--- config.mk ---
export PLATFORM = asap7
export DESIGN_NAME = song_mem_ctrl
export DESIGN_NICKNAME = d
export VERILOG_FILES = /design/src/rtl/song_mem_ctrl_pkg.sv /design/src/rtl/song_mem_ctrl_len.sv /design/src/rtl/song_mem_ctrl.sv
export SDC_FILE = /design/constraint.sdc
export NUM_CORES = 1
export LEC_CHECK = 0
export BUFFER_PORTS_ARGS = -buffer_cell BUFx4_ASAP7_75t_R
export CAP_MARGIN = 5
export CORE_UTILIZATION = 55
export CORNER = BC
export DETAILED_ROUTE_END_ITERATION = 8
export MAX_ROUTING_LAYER = M5
export PLACE_DENSITY_LB_ADDON = 0.05
export SLEW_MARGIN = 20
export SYNTH_ARGS = -nofsm -noshare
export SYNTH_HDL_FRONTEND = slang
export SYNTH_HIERARCHICAL = 1
export SYNTH_MINIMUM_KEEP_SIZE = 0
export SYNTH_SLANG_ARGS = --single-unit
--- constraint.sdc ---
# times in ps, capacitances in fF
create_clock -name clk -period 367 [get_ports clk]
set_clock_uncertainty 5 [all_clocks]
set_input_delay 0 -clock clk [delete_from_list [all_inputs] [get_ports clk]]
set_output_delay 0 -clock clk [all_outputs]
set_load 0.5 [all_outputs]
--- src/rtl/song_mem_ctrl_pkg.sv ---
// Shared definitions for the song memory controller: FSM encodings and
// default geometry of the song memory (16 regions of 2**REGION_W samples).
package song_mem_ctrl_pkg;
   localparam int REGION_W_DFLT = 15;
   localparam int DATA_W_DFLT   = 8;
   localparam int NUM_SONGS     = 16;
   localparam int SONG_W        = 4;

   typedef enum logic [1:0] {
      ST_IDLE   = 2'd0,
      ST_RUN    = 2'd1,
      ST_RDWAIT = 2'd2
   } state_t;
endpackage

--- src/rtl/song_mem_ctrl_len.sv ---
// Per-song length table: one write port, combinational read by song index.
// Reset restores every entry to a full region so unrecorded songs play whole.
module song_len_table
   import song_mem_ctrl_pkg::*;
#(
   parameter int REGION_W = REGION_W_DFLT
) (
   input  logic                clk,
   input  logic                reset,
   input  logic                i_we,
   input  logic [SONG_W-1:0]   i_wsel,
   input  logic [REGION_W:0]   i_wlen,
   input  logic [SONG_W-1:0]   i_rsel,
   output logic [REGION_W:0]   o_rlen
);
   localparam logic [REGION_W:0] FULL_LEN = {1'b1, {REGION_W{1'b0}}};

   logic [REGION_W:0] r_len [NUM_SONGS];

   always_ff @(posedge clk) begin
      if (reset) begin
         for (int i = 0; i < NUM_SONGS; i++) r_len[i] <= FULL_LEN;
      end else if (i_we) begin
         r_len[i_wsel] <= i_wlen;
      end
   end

   assign o_rlen = r_len[i_rsel];
endmodule

--- src/rtl/song_mem_ctrl.sv ---
// Sequences record/playback accesses into the song memory, one per AC97
// ready strobe, and pulses song_done at end of song or end of region.
module song_mem_ctrl
   import song_mem_ctrl_pkg::*;
#(
   parameter int REGION_W = REGION_W_DFLT,
   parameter int DATA_W   = DATA_W_DFLT,
   parameter int ADDR_W   = SONG_W + REGION_W
) (
   input  logic              clk,
   input  logic              reset,
   input  logic              ready,
   input  logic              record_mode,
   input  logic [SONG_W-1:0] song_choice,
   input  logic              start_song,
   input  logic              pause_song,
   input  logic [DATA_W-1:0] rec_sample,
   input  logic [DATA_W-1:0] mem_dout,
   output logic [ADDR_W-1:0] mem_addr,
   output logic              mem_we,
   output logic [DATA_W-1:0] mem_din,
   output logic [DATA_W-1:0] play_sample,
   output logic              song_done,
   output logic              busy
);
   // Offset carries one extra bit so offset+1 can equal a full-region length.
   localparam logic [REGION_W:0] LAST_OFF = {1'b0, {REGION_W{1'b1}}};

   state_t              r_state, w_state_nxt;
   logic                r_mode, w_mode_nxt;
   logic [SONG_W-1:0]   r_song, w_song_nxt;
   logic [REGION_W:0]   r_off, w_off_nxt, w_off_inc;
   logic [ADDR_W-1:0]   r_addr, w_addr_nxt;
   logic                r_we, w_we_nxt;
   logic [DATA_W-1:0]   r_din, w_din_nxt;
   logic [DATA_W-1:0]   r_play, w_play_nxt;
   logic                r_done, w_done_nxt;
   logic                w_len_we;
   logic [REGION_W:0]   w_len;

   song_len_table #(.REGION_W(REGION_W)) u_len (
      .clk    (clk),
      .reset  (reset),
      .i_we   (w_len_we),
      .i_wsel (r_song),
      .i_wlen (w_off_inc),
      .i_rsel (r_song),
      .o_rlen (w_len)
   );

   always_ff @(posedge clk) begin
      if (reset) begin
         r_state <= ST_IDLE;
         r_mode  <= 1'b0;
         r_song  <= '0;
         r_off   <= '0;
         r_addr  <= '0;
         r_we    <= 1'b0;
         r_din   <= '0;
         r_play  <= '0;
         r_done  <= 1'b0;
      end else begin
         r_state <= w_state_nxt;
         r_mode  <= w_mode_nxt;
         r_song  <= w_song_nxt;
         r_off   <= w_off_nxt;
         r_addr  <= w_addr_nxt;
         r_we    <= w_we_nxt;
         r_din   <= w_din_nxt;
         r_play  <= w_play_nxt;
         r_done  <= w_done_nxt;
      end
   end

   always_comb begin
      w_state_nxt = r_state;
      w_mode_nxt  = r_mode;
      w_song_nxt  = r_song;
      w_off_nxt   = r_off;
      w_addr_nxt  = r_addr;
      w_din_nxt   = r_din;
      w_play_nxt  = r_play;
      w_we_nxt    = 1'b0;
      w_done_nxt  = 1'b0;
      w_len_we    = 1'b0;
      w_off_inc   = r_off + 1'b1;

      // A start always wins, including over a coincident ready strobe.
      if (start_song) begin
         w_mode_nxt  = record_mode;
         w_song_nxt  = song_choice;
         w_off_nxt   = '0;
         w_state_nxt = ST_RUN;
      end else begin
         case (r_state)
            ST_IDLE: begin
               w_play_nxt = '0;
            end
            ST_RUN: begin
               if (pause_song) begin
                  w_play_nxt = '0;
               end else if (!r_mode && w_len == '0) begin
                  w_done_nxt  = 1'b1;
                  w_state_nxt = ST_IDLE;
               end else if (ready) begin
                  w_addr_nxt = {r_song, r_off[REGION_W-1:0]};
                  if (r_mode) begin
                     w_din_nxt = rec_sample;
                     w_we_nxt  = 1'b1;
                     w_len_we  = 1'b1;
                     w_off_nxt = w_off_inc;
                     if (r_off == LAST_OFF) begin
                        w_done_nxt  = 1'b1;
                        w_state_nxt = ST_IDLE;
                     end
                  end else begin
                     w_state_nxt = ST_RDWAIT;
                  end
               end
            end
            ST_RDWAIT: begin
               w_play_nxt = mem_dout;
               w_off_nxt  = w_off_inc;
               if (w_off_inc >= w_len) begin
                  w_done_nxt  = 1'b1;
                  w_state_nxt = ST_IDLE;
               end else begin
                  w_state_nxt = ST_RUN;
               end
            end
            default: w_state_nxt = ST_IDLE;
         endcase
      end
   end

   assign mem_addr    = r_addr;
   assign mem_we      = r_we;
   assign mem_din     = r_din;
   assign play_sample = r_play;
   assign song_done   = r_done;
   assign busy        = (r_state != ST_IDLE);
endmodule

==> After elaboration in Yosys (flattened, before gate mapping) <==
Memory sizes are Yosys's and may differ from the RTL's. A register that Yosys moved wholly into a read port is not among the register bits.
Cells that the tools add are included.
{ "word_totals": {"latch_bits": 0, "in_bits": 26, "reg_bits": 60, "n_memories": 1, "elab_cells": 84, "rom_bits": 0, "ram_bits": 256, "out_inout_bits": 38} }
{ "mem_list": {"columns": ["memory", "depth", "width", "read_ports", "rd_clocked_by_memory_dff", "write_ports", "line_no", "source"], "rows": [
  ["u_len.r_len", 16, 16, 1, 1, 16, "song_mem_ctrl_len.sv:18", "logic [REGION_W:0] r_len [NUM_SONGS];"]
]} }
{ "classes": {"shift": 0, "mux": 38, "multipliers": 0, "reduce_logical": 15, "n_bitwise": 4, "n_eq_ne": 14, "div": 0, "n_lt_le_gt_ge": 1, "n_addsub": 1} }
{ "op_table": {"columns": ["cell", "count"], "rows": [
  ["two-way mux 16 bit", 5],
  ["one-hot mux 16 bit (2 select lines)", 1],
  ["one-hot mux 8 bit (3 select lines)", 1],
  ["two-way mux 1 bit", 20],
  ["adder 16 x 1 -> 16 bit, second input constant", 1],
  ["equality test 16 x 15 -> 1 bit, second input constant", 1],
  [">= comparator 16 bit", 1],
  ["zero test 16 bit", 1],
  ["OR reduction 16 bit", 1],
  ["two-way mux 4 bit", 3],
  ["!= test 2 bit, second input constant", 6],
  ["two-way mux 2 bit", 5],
  ["AND reduction 5 bit", 2],
  ["two-way mux 8 bit", 1],
  ["!= test 4 bit, second input constant", 2],
  ["AND reduction 4 bit", 2],
  ["!= test 3 bit, second input constant", 2],
  ["one-hot mux 2 bit (3 select lines)", 1],
  ["AND reduction 6 bit", 1],
  ["!= test 5 bit, second input constant", 1],
  ["NOT 1 bit", 4],
  ["nonzero test 2 bit", 2],
  ["AND reduction 3 bit", 1],
  ["nonzero test 3 bit", 1],
  ["7 further kinds", 7]
]} }

==> Longest topological paths before layout <==
Gate-level depths: netlist of the first run.
{ "depth": {"depth_word": 11, "ltp_mapped": 16, "mapped_depth_nobuf": 13} }

==> By module <==
The synthesis of the first run kept the hierarchy.
{ "by_module_without_submodules": {"columns": ["module", "seq_area_each_um2", "area_each_um2", "cells_per_inst", "instances"], "rows": [
  ["song_len_table", 74.650, 195.664, 1502, 1],
  ["song_mem_ctrl", 17.496, 50.111, 414, 1]
]} }

==> Worst setup path before layout of the first run <==
No wires, ideal clock.
{ "synth_path": {"kind": "register -> register", "start": "register, netlist name r_song[1]", "end": "register r_addr[10], in the netlist mem_addr[10]", "arrival_ps": 363.9, "setup_slack_ps": -12.0, "setup_ps": 10.1, "path_stages_with_launch": 17, "n_path_buf": 5, "period_less_slack_ps": 379.0, "t_required_ps": 351.9, "path_cell_list": "DFFHQNx1 -> INVx1 -> BUFx4f -> BUFx12f -> BUFx6f -> NAND2x1 -> OA211x2 -> OA33x2 -> AND2x2 -> OR4x1 -> OR5x1 -> NOR2x1 -> AO21x1 -> BUFx2 -> BUFx2 -> NAND2x1 -> OA211x2"} }
{ "synth_lines": {"columns": ["element", "line_no", "source"], "rows": [
  ["end signal: assignment", "song_mem_ctrl.sv:67", "r_addr <= w_addr_nxt;"],
  ["end: declaration", "song_mem_ctrl.sv:33", "logic [ADDR_W-1:0] r_addr, w_addr_nxt;"]
]} }

==> impl_metrics.toml, run 1 <==
[final_layout]
nets = 2076
layout_common_cells = "DFFHQNx1 (315), INVx1 (208), NAND2x1 (172), OA211x2 (168), OA21x2 (152)"
area_growth_pct = 9.28
design_area_um2 = 269
diodes = 0
final-instance-count-excl-fill = 2230
final_common_cell = "DFFHQNx1"
fill_cells = 2218
drive_gt1_frac = 0.394

[clock_network]
cts_inserted_buffers = 39
clockBufferDepth = 3
cts_max_level = 2
cts-root-buf = "BUFx4"
path_clk_slew_ps = 12
cts_sinks = 316
clock_latency_ps = 76
cts_tree = "built"

[worst_setup_path]
cp.required_ps = 434
end_kind = "register"
cpPeakStageDelay_ps = 55
critical_path_arrival_ps = 437
crit_top_cell = "OA211x2"
worstSetupPathType = "register to register"
worstPathMaxFanout = 7
critPathSlowestCell = "DFFHQNx2"
start_kind = "register"
path_cells = "INVx5, BUFx12f, NAND2x2, OA211x2, OA33x2, AND2x4, OR3x1, AO221x1, OA211x2, MAJx2, OA211x2, OA21x2, OR5x1, AO32x1"

[detailed_routing]
drc = 0
wl_per_cell_um = 2.54
vias_per_cell = 8.04
route.vias.total = 17933
top_layer = "M5"
postRouteAntennaNets = 0
initialDrtViolationCount = 515
dr.pass1.iters = 4
routed_wl_um = 5670
wl_m4_um = 565
m2_length_um = 2240
wl_m3_um = 2770

[timing]
finalHoldViolations = 0
max_freq_mhz = 2710
slew_viol_final = 0
rsz0062_at_grt = "true"
tightest_slew_ps = 313
worst_slack_ps = -2.50
min_period_over_period = 1.01
slew_headroom = 0.0214
min_period_ps = 370
setup_viol_count_final = 1

[grt]
grt_pass1_vias = 15951
gr-usage-all-layers = 0.165
overflow = 0
grt_max_degree = 80
grt_pass1_wl_um = 8680

[synthesis]
yosysWarnings = 33
yosys.area.top_type_share = 0.375
synth_area_leaders = "DFFHQNx1 (37%), OA211x2 (8.0%), OA21x2 (6.3%)"
synth_comb_area_leader = "compound AO/OA/AOI/OAI gates"
synth_compound_area_frac = 0.287
synth_xor_xnor_area_share = 0.0131
synthArstFlopShare = 0
yosys_most_used_dff = "DFFHQNx1"
synth_seq_cells = 316
synthAdderAreaFrac = 0.00160
yosysSeqAreaShare = 0.375
avgSynthCellArea_um2 = 0.128
yosys.area_share.simple = 0.212
syn_area_um2 = 246
syn-num-nets = 1942
yosys.area.top_type = "DFFHQNx1"
postSynthCellCount = 1916
synth.distinct_cells = 42

[place]
dp.cells = 2042
gp_congestion = 0.621
port_buffers = 63
dpl_cell_area_um2 = 248
preCtsSetupSlack_ps = -9.36
dp_hpwl_um = 3460

[status]
violations = "negative setup slack"
status = "finished, violations left"

[floorplan]
die_width_um = 23.1
io_pins = 64
coreArea_um2 = 438
die_area_um2 = 535
start_util = 0.561
core.rowCount = 77
die_h_um = 23.1

[power_and_ir_drop]
cellLeakagePower_nw = 189
powerDensity_nw_per_um2 = 10500
vdd_drop_max_mv = 4.18

[flow_run]
max_cap_viol_count = 0

[worst_hold_path]
min_path_type = "input pin to register"
-- registers in the layout, indices dropped and copies added (netlist names) --
signal	cells
mem_addr	19
mem_din	8
mem_we	1
play_sample	8
r_mode	1
r_off	16
r_song	4
r_state	2
song_done	1
u_len/r_len	256
-- logic make-up after synthesis --
kind of cell    Yosys count
flops                   316
compound gates          637
buf+inv                 399
xor+xnor                 20
simple gates            541
fa+ha+maj                 3
-- critical path, delay by kind of cell (launching register included) --
| kind | cells | cell delay, ps |
|---|---|---|
| AOI/OAI and AO/OA | 7 | 165 |
| adders and majority gates | 1 | 20 |
| buffers and inverters | 2 | 39 |
| DFF | 1 | 55 |
| and+or+nand+nor | 4 | 73 |
-- metal layers --
layer,up-vias,track usage
M2,9986,0.310
M4,90,0.0289
M3,1012,0.256
M5,0,0.0191
M1,6845,-
M6,0,-
M7,-,-
-- report_power, final --
part	switching (mW)	total (mW)	leakage, nW	internal [mW]
Clock	0.489	1.17	8.59	0.679
Sequential	0.00443	1.31	51.5	1.31
Combinational	0.180	0.340	129	0.160
Total	0.674	2.82	189	2.15
-- cells in the mapped netlist (26+ instances only) --
cell        n
BUFx2     102
NOR2x1    107
OA211x2   168
NAND2x1   174
OAI21x1   100
OR3x1      27
OAI22x1    30
OA21x2    152
DFFHQNx1  316
AND3x1     95
BUFx3      35
INVx1     210
NOR3x1     33
AO21x1    123
BUFx6f     26
OA33x2     32
AND2x2     42
-- final timing paths --
path              cells past startpoint  slack, ps            endpoint          startpoint
hold / removal                        7          7          mem_din[0]       rec_sample[0]
setup reg to reg                     14         -3          r_state[0]           r_song[1]
hold reg to reg                       2         41  u_len/r_len[1][15]  u_len/r_len[1][15]
setup / recovery                     14         -3          r_state[0]           r_song[1]
-- through the flow --
stage                     power (mW)  setup TNS [ps]  utilization  hold slack [ps]
after floorplan                 1.60               0            -            -8.65
after global placement          1.66           -13.3        0.568             22.0
after detailed placement        1.66           -38.1        0.568             22.3
after CTS                       2.82               0        0.611             1.70
after global routing            2.88           -37.3        0.613             2.33
final                           2.82           -2.50        0.613             6.76
-- what timing repair did --
action                                  4_1_cts  5_1_grt
gates resized for setup                       5       16
gates cloned                                  1        1
hold buffers                                117        1
endpoints found under the setup margin        6       16
setup buffers                                 0        1
endpoints found under the hold margin        63        1
pin swaps                                     0        3
-- layout make-up --
class / count / area (um^2) / area share
Clock buffer: 65 / 9.96 / 0.0371
Clock inverter: 2 / 0.190 / 0.000706
Inverter: 212 / 9.37 / 0.0349
Multi-Input combinational cell: 1201 / 126 / 0.471
Sequential cell: 316 / 92.2 / 0.343
Tap cell: 154 / 4.49 / 0.0167
Timing Repair Buffer: 279 / 25.9 / 0.0964
Timing Repair inverter: 1 / 0.0729 / 0.000271
No activity file was read; power rests on OpenSTA's default activity.
==> run 2, diff against run 1 <==
- SYNTH_HIERARCHICAL: 1 -> not set
- SYNTH_MINIMUM_KEEP_SIZE: 0 -> not set
==> impl_metrics.toml, run 2 <==
[status]
status = "complete, no violations"

[timing]
finalHoldViolations = 0
tightest_slew_ps = 232
min_period_ps = 363
slew_headroom = 0.274
slew_viol_final = 0
max_freq_mhz = 2760
setup_viol_count_final = 0
finalSetupTns_ps = 0
min_period_over_period = 0.988
rsz0062_at_grt = "false"

[floorplan]
core.rowCount = 76
die_width_um = 22.7
coreArea_um2 = 423
die_area_um2 = 514
io_pins = 64
start_util = 0.556
die_h_um = 22.7

[power_and_ir_drop]
cellLeakagePower_nw = 178
vdd_drop_max_mv = 4.64
power_mw = 2.78
powerDensity_nw_per_um2 = 10700

[grt]
grt_pass1_vias = 15384
grt_pass1_wl_um = 8710
grt_util_m2 = 0.325
m4_usage = 0.0330
gr-usage-all-layers = 0.176
grt_util_m3 = 0.268
overflow = 0
grt_busiest_layer = "M2"
grt_max_degree = 127

[place]
gp_congestion = 0.659
port_buffers = 63
dp_hpwl_um = 3570
dpl_cell_area_um2 = 240

[synthesis]
yosysSeqAreaShare = 0.397
yosysWarnings = 1
synth.distinct_cells = 39
synthTopCellsByCount = "DFFHQNx1 (320), OAI21x1 (229), INVx1 (207), NAND2x1 (182), OR3x1 (182)"
yosys.cell_count.top_type = "DFFHQNx1"
yosys_most_used_dff = "DFFHQNx1"
syn-num-nets = 1870
postSynthCellCount = 1844
syn_area_um2 = 235
synthArstFlopShare = 0
avgSynthCellArea_um2 = 0.128
synth_seq_cells = 320
yosys.area.top_type_share = 0.397
yosys.area.top_type = "DFFHQNx1"
synth_area_leaders = "DFFHQNx1 (40%), OAI21x1 (11%), OA211x2 (7.9%)"

[detailed_routing]
vias_per_cell = 8.10
route.vias.total = 17311
drc = 0
routed_wl_um = 5800
dr.pass1.iters = 4
wl_m3_um = 2760
m2_length_um = 2270
wl_per_cell_um = 2.71
wl_m4_um = 593
postRouteAntennaNets = 0
initialDrtViolationCount = 457

[worst_setup_path]
cp.required_ps = 432
worstPathMaxFanout = 43
worstSetupPathType = "register to register"
critical_path_arrival_ps = 428
end_kind = "register"
start_kind = "register"

[final_layout]
drive_gt1_frac = 0.374
layout_common_cells = "DFFHQNx1 (318), OAI21x1 (229), INVx1 (207), OR3x1 (182), NAND2x1 (182)"
largest_reg_flops = 256
area_growth_pct = 10.1
final_common_cell = "DFFHQNx1"
nets = 1987
design_area_um2 = 259
regMostFlops = "u_len.r_len"
diodes = 0

[clock_network]
cts_sinks = 320
clockBufferDepth = 3
clock_latency_ps = 76
cts_inserted_buffers = 40
cts_max_level = 2
cts_tree = "built"
path_clk_slew_ps = 12
cts-root-buf = "BUFx4"

[flow_run]
max_cap_viol_count = 0

[worst_hold_path]
min_path_type = "input pin to register"
## run 2: changes by cell type in the layout (fill, tap and decap cells not counted), moves of 10 or more
cell	previous run	this run
AND3x1	95	28
AND4x1	12	2
AO21x1	122	39
AO21x2	19	0
BUFx3	71	42
NAND2x1	172	182
NOR2x1	107	24
NOR3x1	33	5
OAI21x1	100	229
OAI22x1	30	1
OR2x2	9	23
OR3x1	27	182
## run 2: stage by stage
step / hold WS (ps) / setup slack, ps / util / instances
6_report: 7.99 / 4.40 / 0.612 / 2137
5_1_grt: 2.55 / 2.05 / 0.612 / 2137
4_1_cts: 0.916 / 11.9 / 0.611 / 2136
3_5_place_dp: 23.0 / 9.76 / 0.567 / 1953
3_3_place_gp: 22.8 / 12.0 / 0.567 / 1953
2_1_floorplan: 6.08 / 17.1 / - / 1844
## run 2: report_power, final
group	internal, mW	switching (mW)	leakage, nW
Sequential	1.32	0.00795	52.2
Combinational	0.145	0.165	118
Clock	0.645	0.495	8.20
Total	2.12	0.668	178
## run 2: layer usage
layer / vias up / share of wire
M7: - / 0
M6: 0 / 0
M5: 0 / 0.032
M4: 120 / 0.10
M3: 1020 / 0.48
M2: 9625 / 0.39
M1: 6546 / -
## run 2: critical path, cell delays in order (launching register included)
cell and delay, ps:
DFFHQNx2 50, BUFx6f 24, OA211x2 48, OA33x2 30, NAND2x1 16, AND4x1 24, AND3x1 20, AND5x2 34
AO211x2 30, BUFx6f 19, NAND2x1 7, OA211x2 25
## run 2: path summary, 6_finish.rpt
kind                        to  depth (start not counted)              start  slack [ps]
min reg2reg  u_len.r_len[2][4]                          2  u_len.r_len[2][4]          38
min                   register                          5         start_song           8
max                mem_addr[0]                         11           register           4
max reg2reg        mem_addr[0]                         11           register           4
## run 2: cell families (layout without fill, tap and decap cells)
kind of cell    Yosys count  count (layout)  share of synthesized area
fa+ha+maj                 1               1                   0.000558
buf+inv                 372             513                     0.0914
simple gates            506             506                      0.193
compound gates          619             619                      0.301
xor+xnor                 26              26                     0.0179
flops                   320             320                      0.397
## run 2: timing repair
action	in CTS	in global routing
endpoints found under the hold margin	88	0
endpoints found under the setup margin	0	3
setup buffers	0	0
hold buffers	117	0
gates resized for setup	0	2
## run 2: final cells by class
cell class                      count  area [um^2]
Clock buffer                       63         9.52
Tap cell                          152         4.43
Inverter                          208         9.11
Multi-Input combinational cell   1152          120
Fill cell                        2170          164
Timing Repair Buffer              239         21.8
Sequential cell                   320         93.4
Clock inverter                      3        0.467
==> run 3, diff against run 2 <==
- MAX_ROUTING_LAYER: M5 -> not set
==> impl_metrics.toml, run 3 (same netlist as run 2, synthesis figures left out) <==
[status]
status = "finished, violations left"
violations = "negative setup slack"

[floorplan]
io_pins = 64
die_area_um2 = 514
die_h_um = 22.7
die_width_um = 22.7
start_util = 0.556
core.rowCount = 76
coreArea_um2 = 423

[final_layout]
final-instance-count-excl-fill = 2147
utilization = 0.615
area_growth_pct = 10.6
final_common_cell = "DFFHQNx1"
diodes = 0
fill_cells = 2200
largest_reg_flops = 256
drive_gt1_frac = 0.378
regMostFlops = "u_len.r_len"
design_area_um2 = 260
nets = 1990
layout_common_cells = "DFFHQNx1 (318), OAI21x1 (229), INVx1 (207), OR3x1 (182), NAND2x1 (181)"

[grt]
grt_pass1_vias = 15360
grt_pass1_wl_um = 8710
gr-usage-all-layers = 0.136
grt_max_degree = 127
overflow = 0

[worst_setup_path]
cpPeakStageDelay_ps = 50
crit_top_cell = "OR5x1"
worstSetupPathType = "register to register"
path_cells = "BUFx6f, OA211x2, OA33x2, AND2x2, OR3x1, OR5x1, OR5x1, AO32x1, BUFx2, OR5x1, INVx1"
worstPathMaxFanout = 44
critPathSlowestCell = "DFFHQNx2"
start_kind = "register"
critical_path_arrival_ps = 434
critical_path.top_delay_family = "simple AND/OR/NAND/NOR gates"
cp.required_ps = 427
end_kind = "register"
critPathBufInv = 3

[clock_network]
cts_sinks = 320
cts_tree = "built"
clock_latency_ps = 76
cts_max_level = 2
cts_inserted_buffers = 39
path_clk_slew_ps = 13
clockBufferDepth = 3
cts-root-buf = "BUFx4"

[place]
dp.cells = 1954
dpl_cell_area_um2 = 240
dp_hpwl_um = 3610
port_buffers = 63
preCtsSetupSlack_ps = 10.4
gp_congestion = 0.611

[detailed_routing]
dr.pass1.iters = 4
drc = 0
initialDrtViolationCount = 485
route.vias.total = 17592
postRouteAntennaNets = 0
routed_wl_um = 5890
top_layer = "M7"
wl_per_cell_um = 2.74
wl_m4_um = 628
vias_per_cell = 8.19
wl_m3_um = 2860
m2_length_um = 2260

[timing]
slew_viol_final = 0
holdWs_ps = 6.50
min_period_over_period = 1.02
max_freq_mhz = 2670
setup_viol_count_final = 2
finalHoldViolations = 0
tightest_slew_ps = 192
rsz0062_at_grt = "true"
min_period_ps = 374
slew_headroom = 0.399
worst_slack_ps = -6.91

[worst_hold_path]
min_path_type = "input pin to register"
hold_start = "start_song"

[power_and_ir_drop]
powerDensity_nw_per_um2 = 10900
vdd_drop_max_mv = 4.70
cellLeakagePower_nw = 179

[flow_run]
max_cap_viol_count = 0
==> run 3: cell count changes in the layout (fill, tap and decap cells not counted), sizes merged <==
cell / delta
INV: +1
CKINVDC: -1
BUF: +10
==> run 3: worst paths after layout <==
check | end | slack, ps | depth (start not counted)
max | r_state[1] | -7 | 11
min | r_song[0] | 6 | 5
max reg2reg | r_state[1] | -7 | 11
min reg2reg | u_len.r_len[6][13] | 38 | 2
==> run 3: timing repair <==
item,CTS,global route
setup buffers,0,0
endpoints found under the setup margin,0,2
resized for setup,0,12
hold buffers,118,0
hold endpoints to repair,90,0
==> run 3: area by class of cell <==
class | count | area [um^2] | share of cell area
Multi-Input combinational cell | 1152 | 120 | 0.463
Inverter | 208 | 9.11 | 0.0350
Sequential cell | 320 | 93.4 | 0.359
Tap cell | 152 | 4.43 | 0.0170
Clock inverter | 3 | 0.248 | 0.000953
Timing Repair Buffer | 243 | 22.4 | 0.0862
Clock buffer | 69 | 10.1 | 0.0388
==> run 3: per-stage QoR <==
| step | TNS (ps) | power, mW |
|---|---|---|
| 6_report | -12.8 | 2.83 |
| 5_1_grt | -12.2 | 2.89 |
| 4_1_cts | 0 | 2.82 |
| 3_5_place_dp | 0 | 1.65 |
| 3_3_place_gp | 0 | 1.65 |
| 2_1_floorplan | 0 | 1.60 |
==> run 3: routing by layer <==
layer,global-route usage,up-vias
M7,0.00209,-
M6,0,2
M5,0.0283,2
M4,0.0308,116
M3,0.275,1105
M2,0.325,9807
M1,-,6560
==> run 3: power breakdown <==
part           internal [mW]  switching [mW]
sequential              1.32         0.00795
clock                  0.682           0.498
combinational          0.148           0.166
==> run 3: worst min-delay path, delay by kind of cell <==
kind,cells,cell delay (ps)
compound gates,1,28
buf+inv,4,68
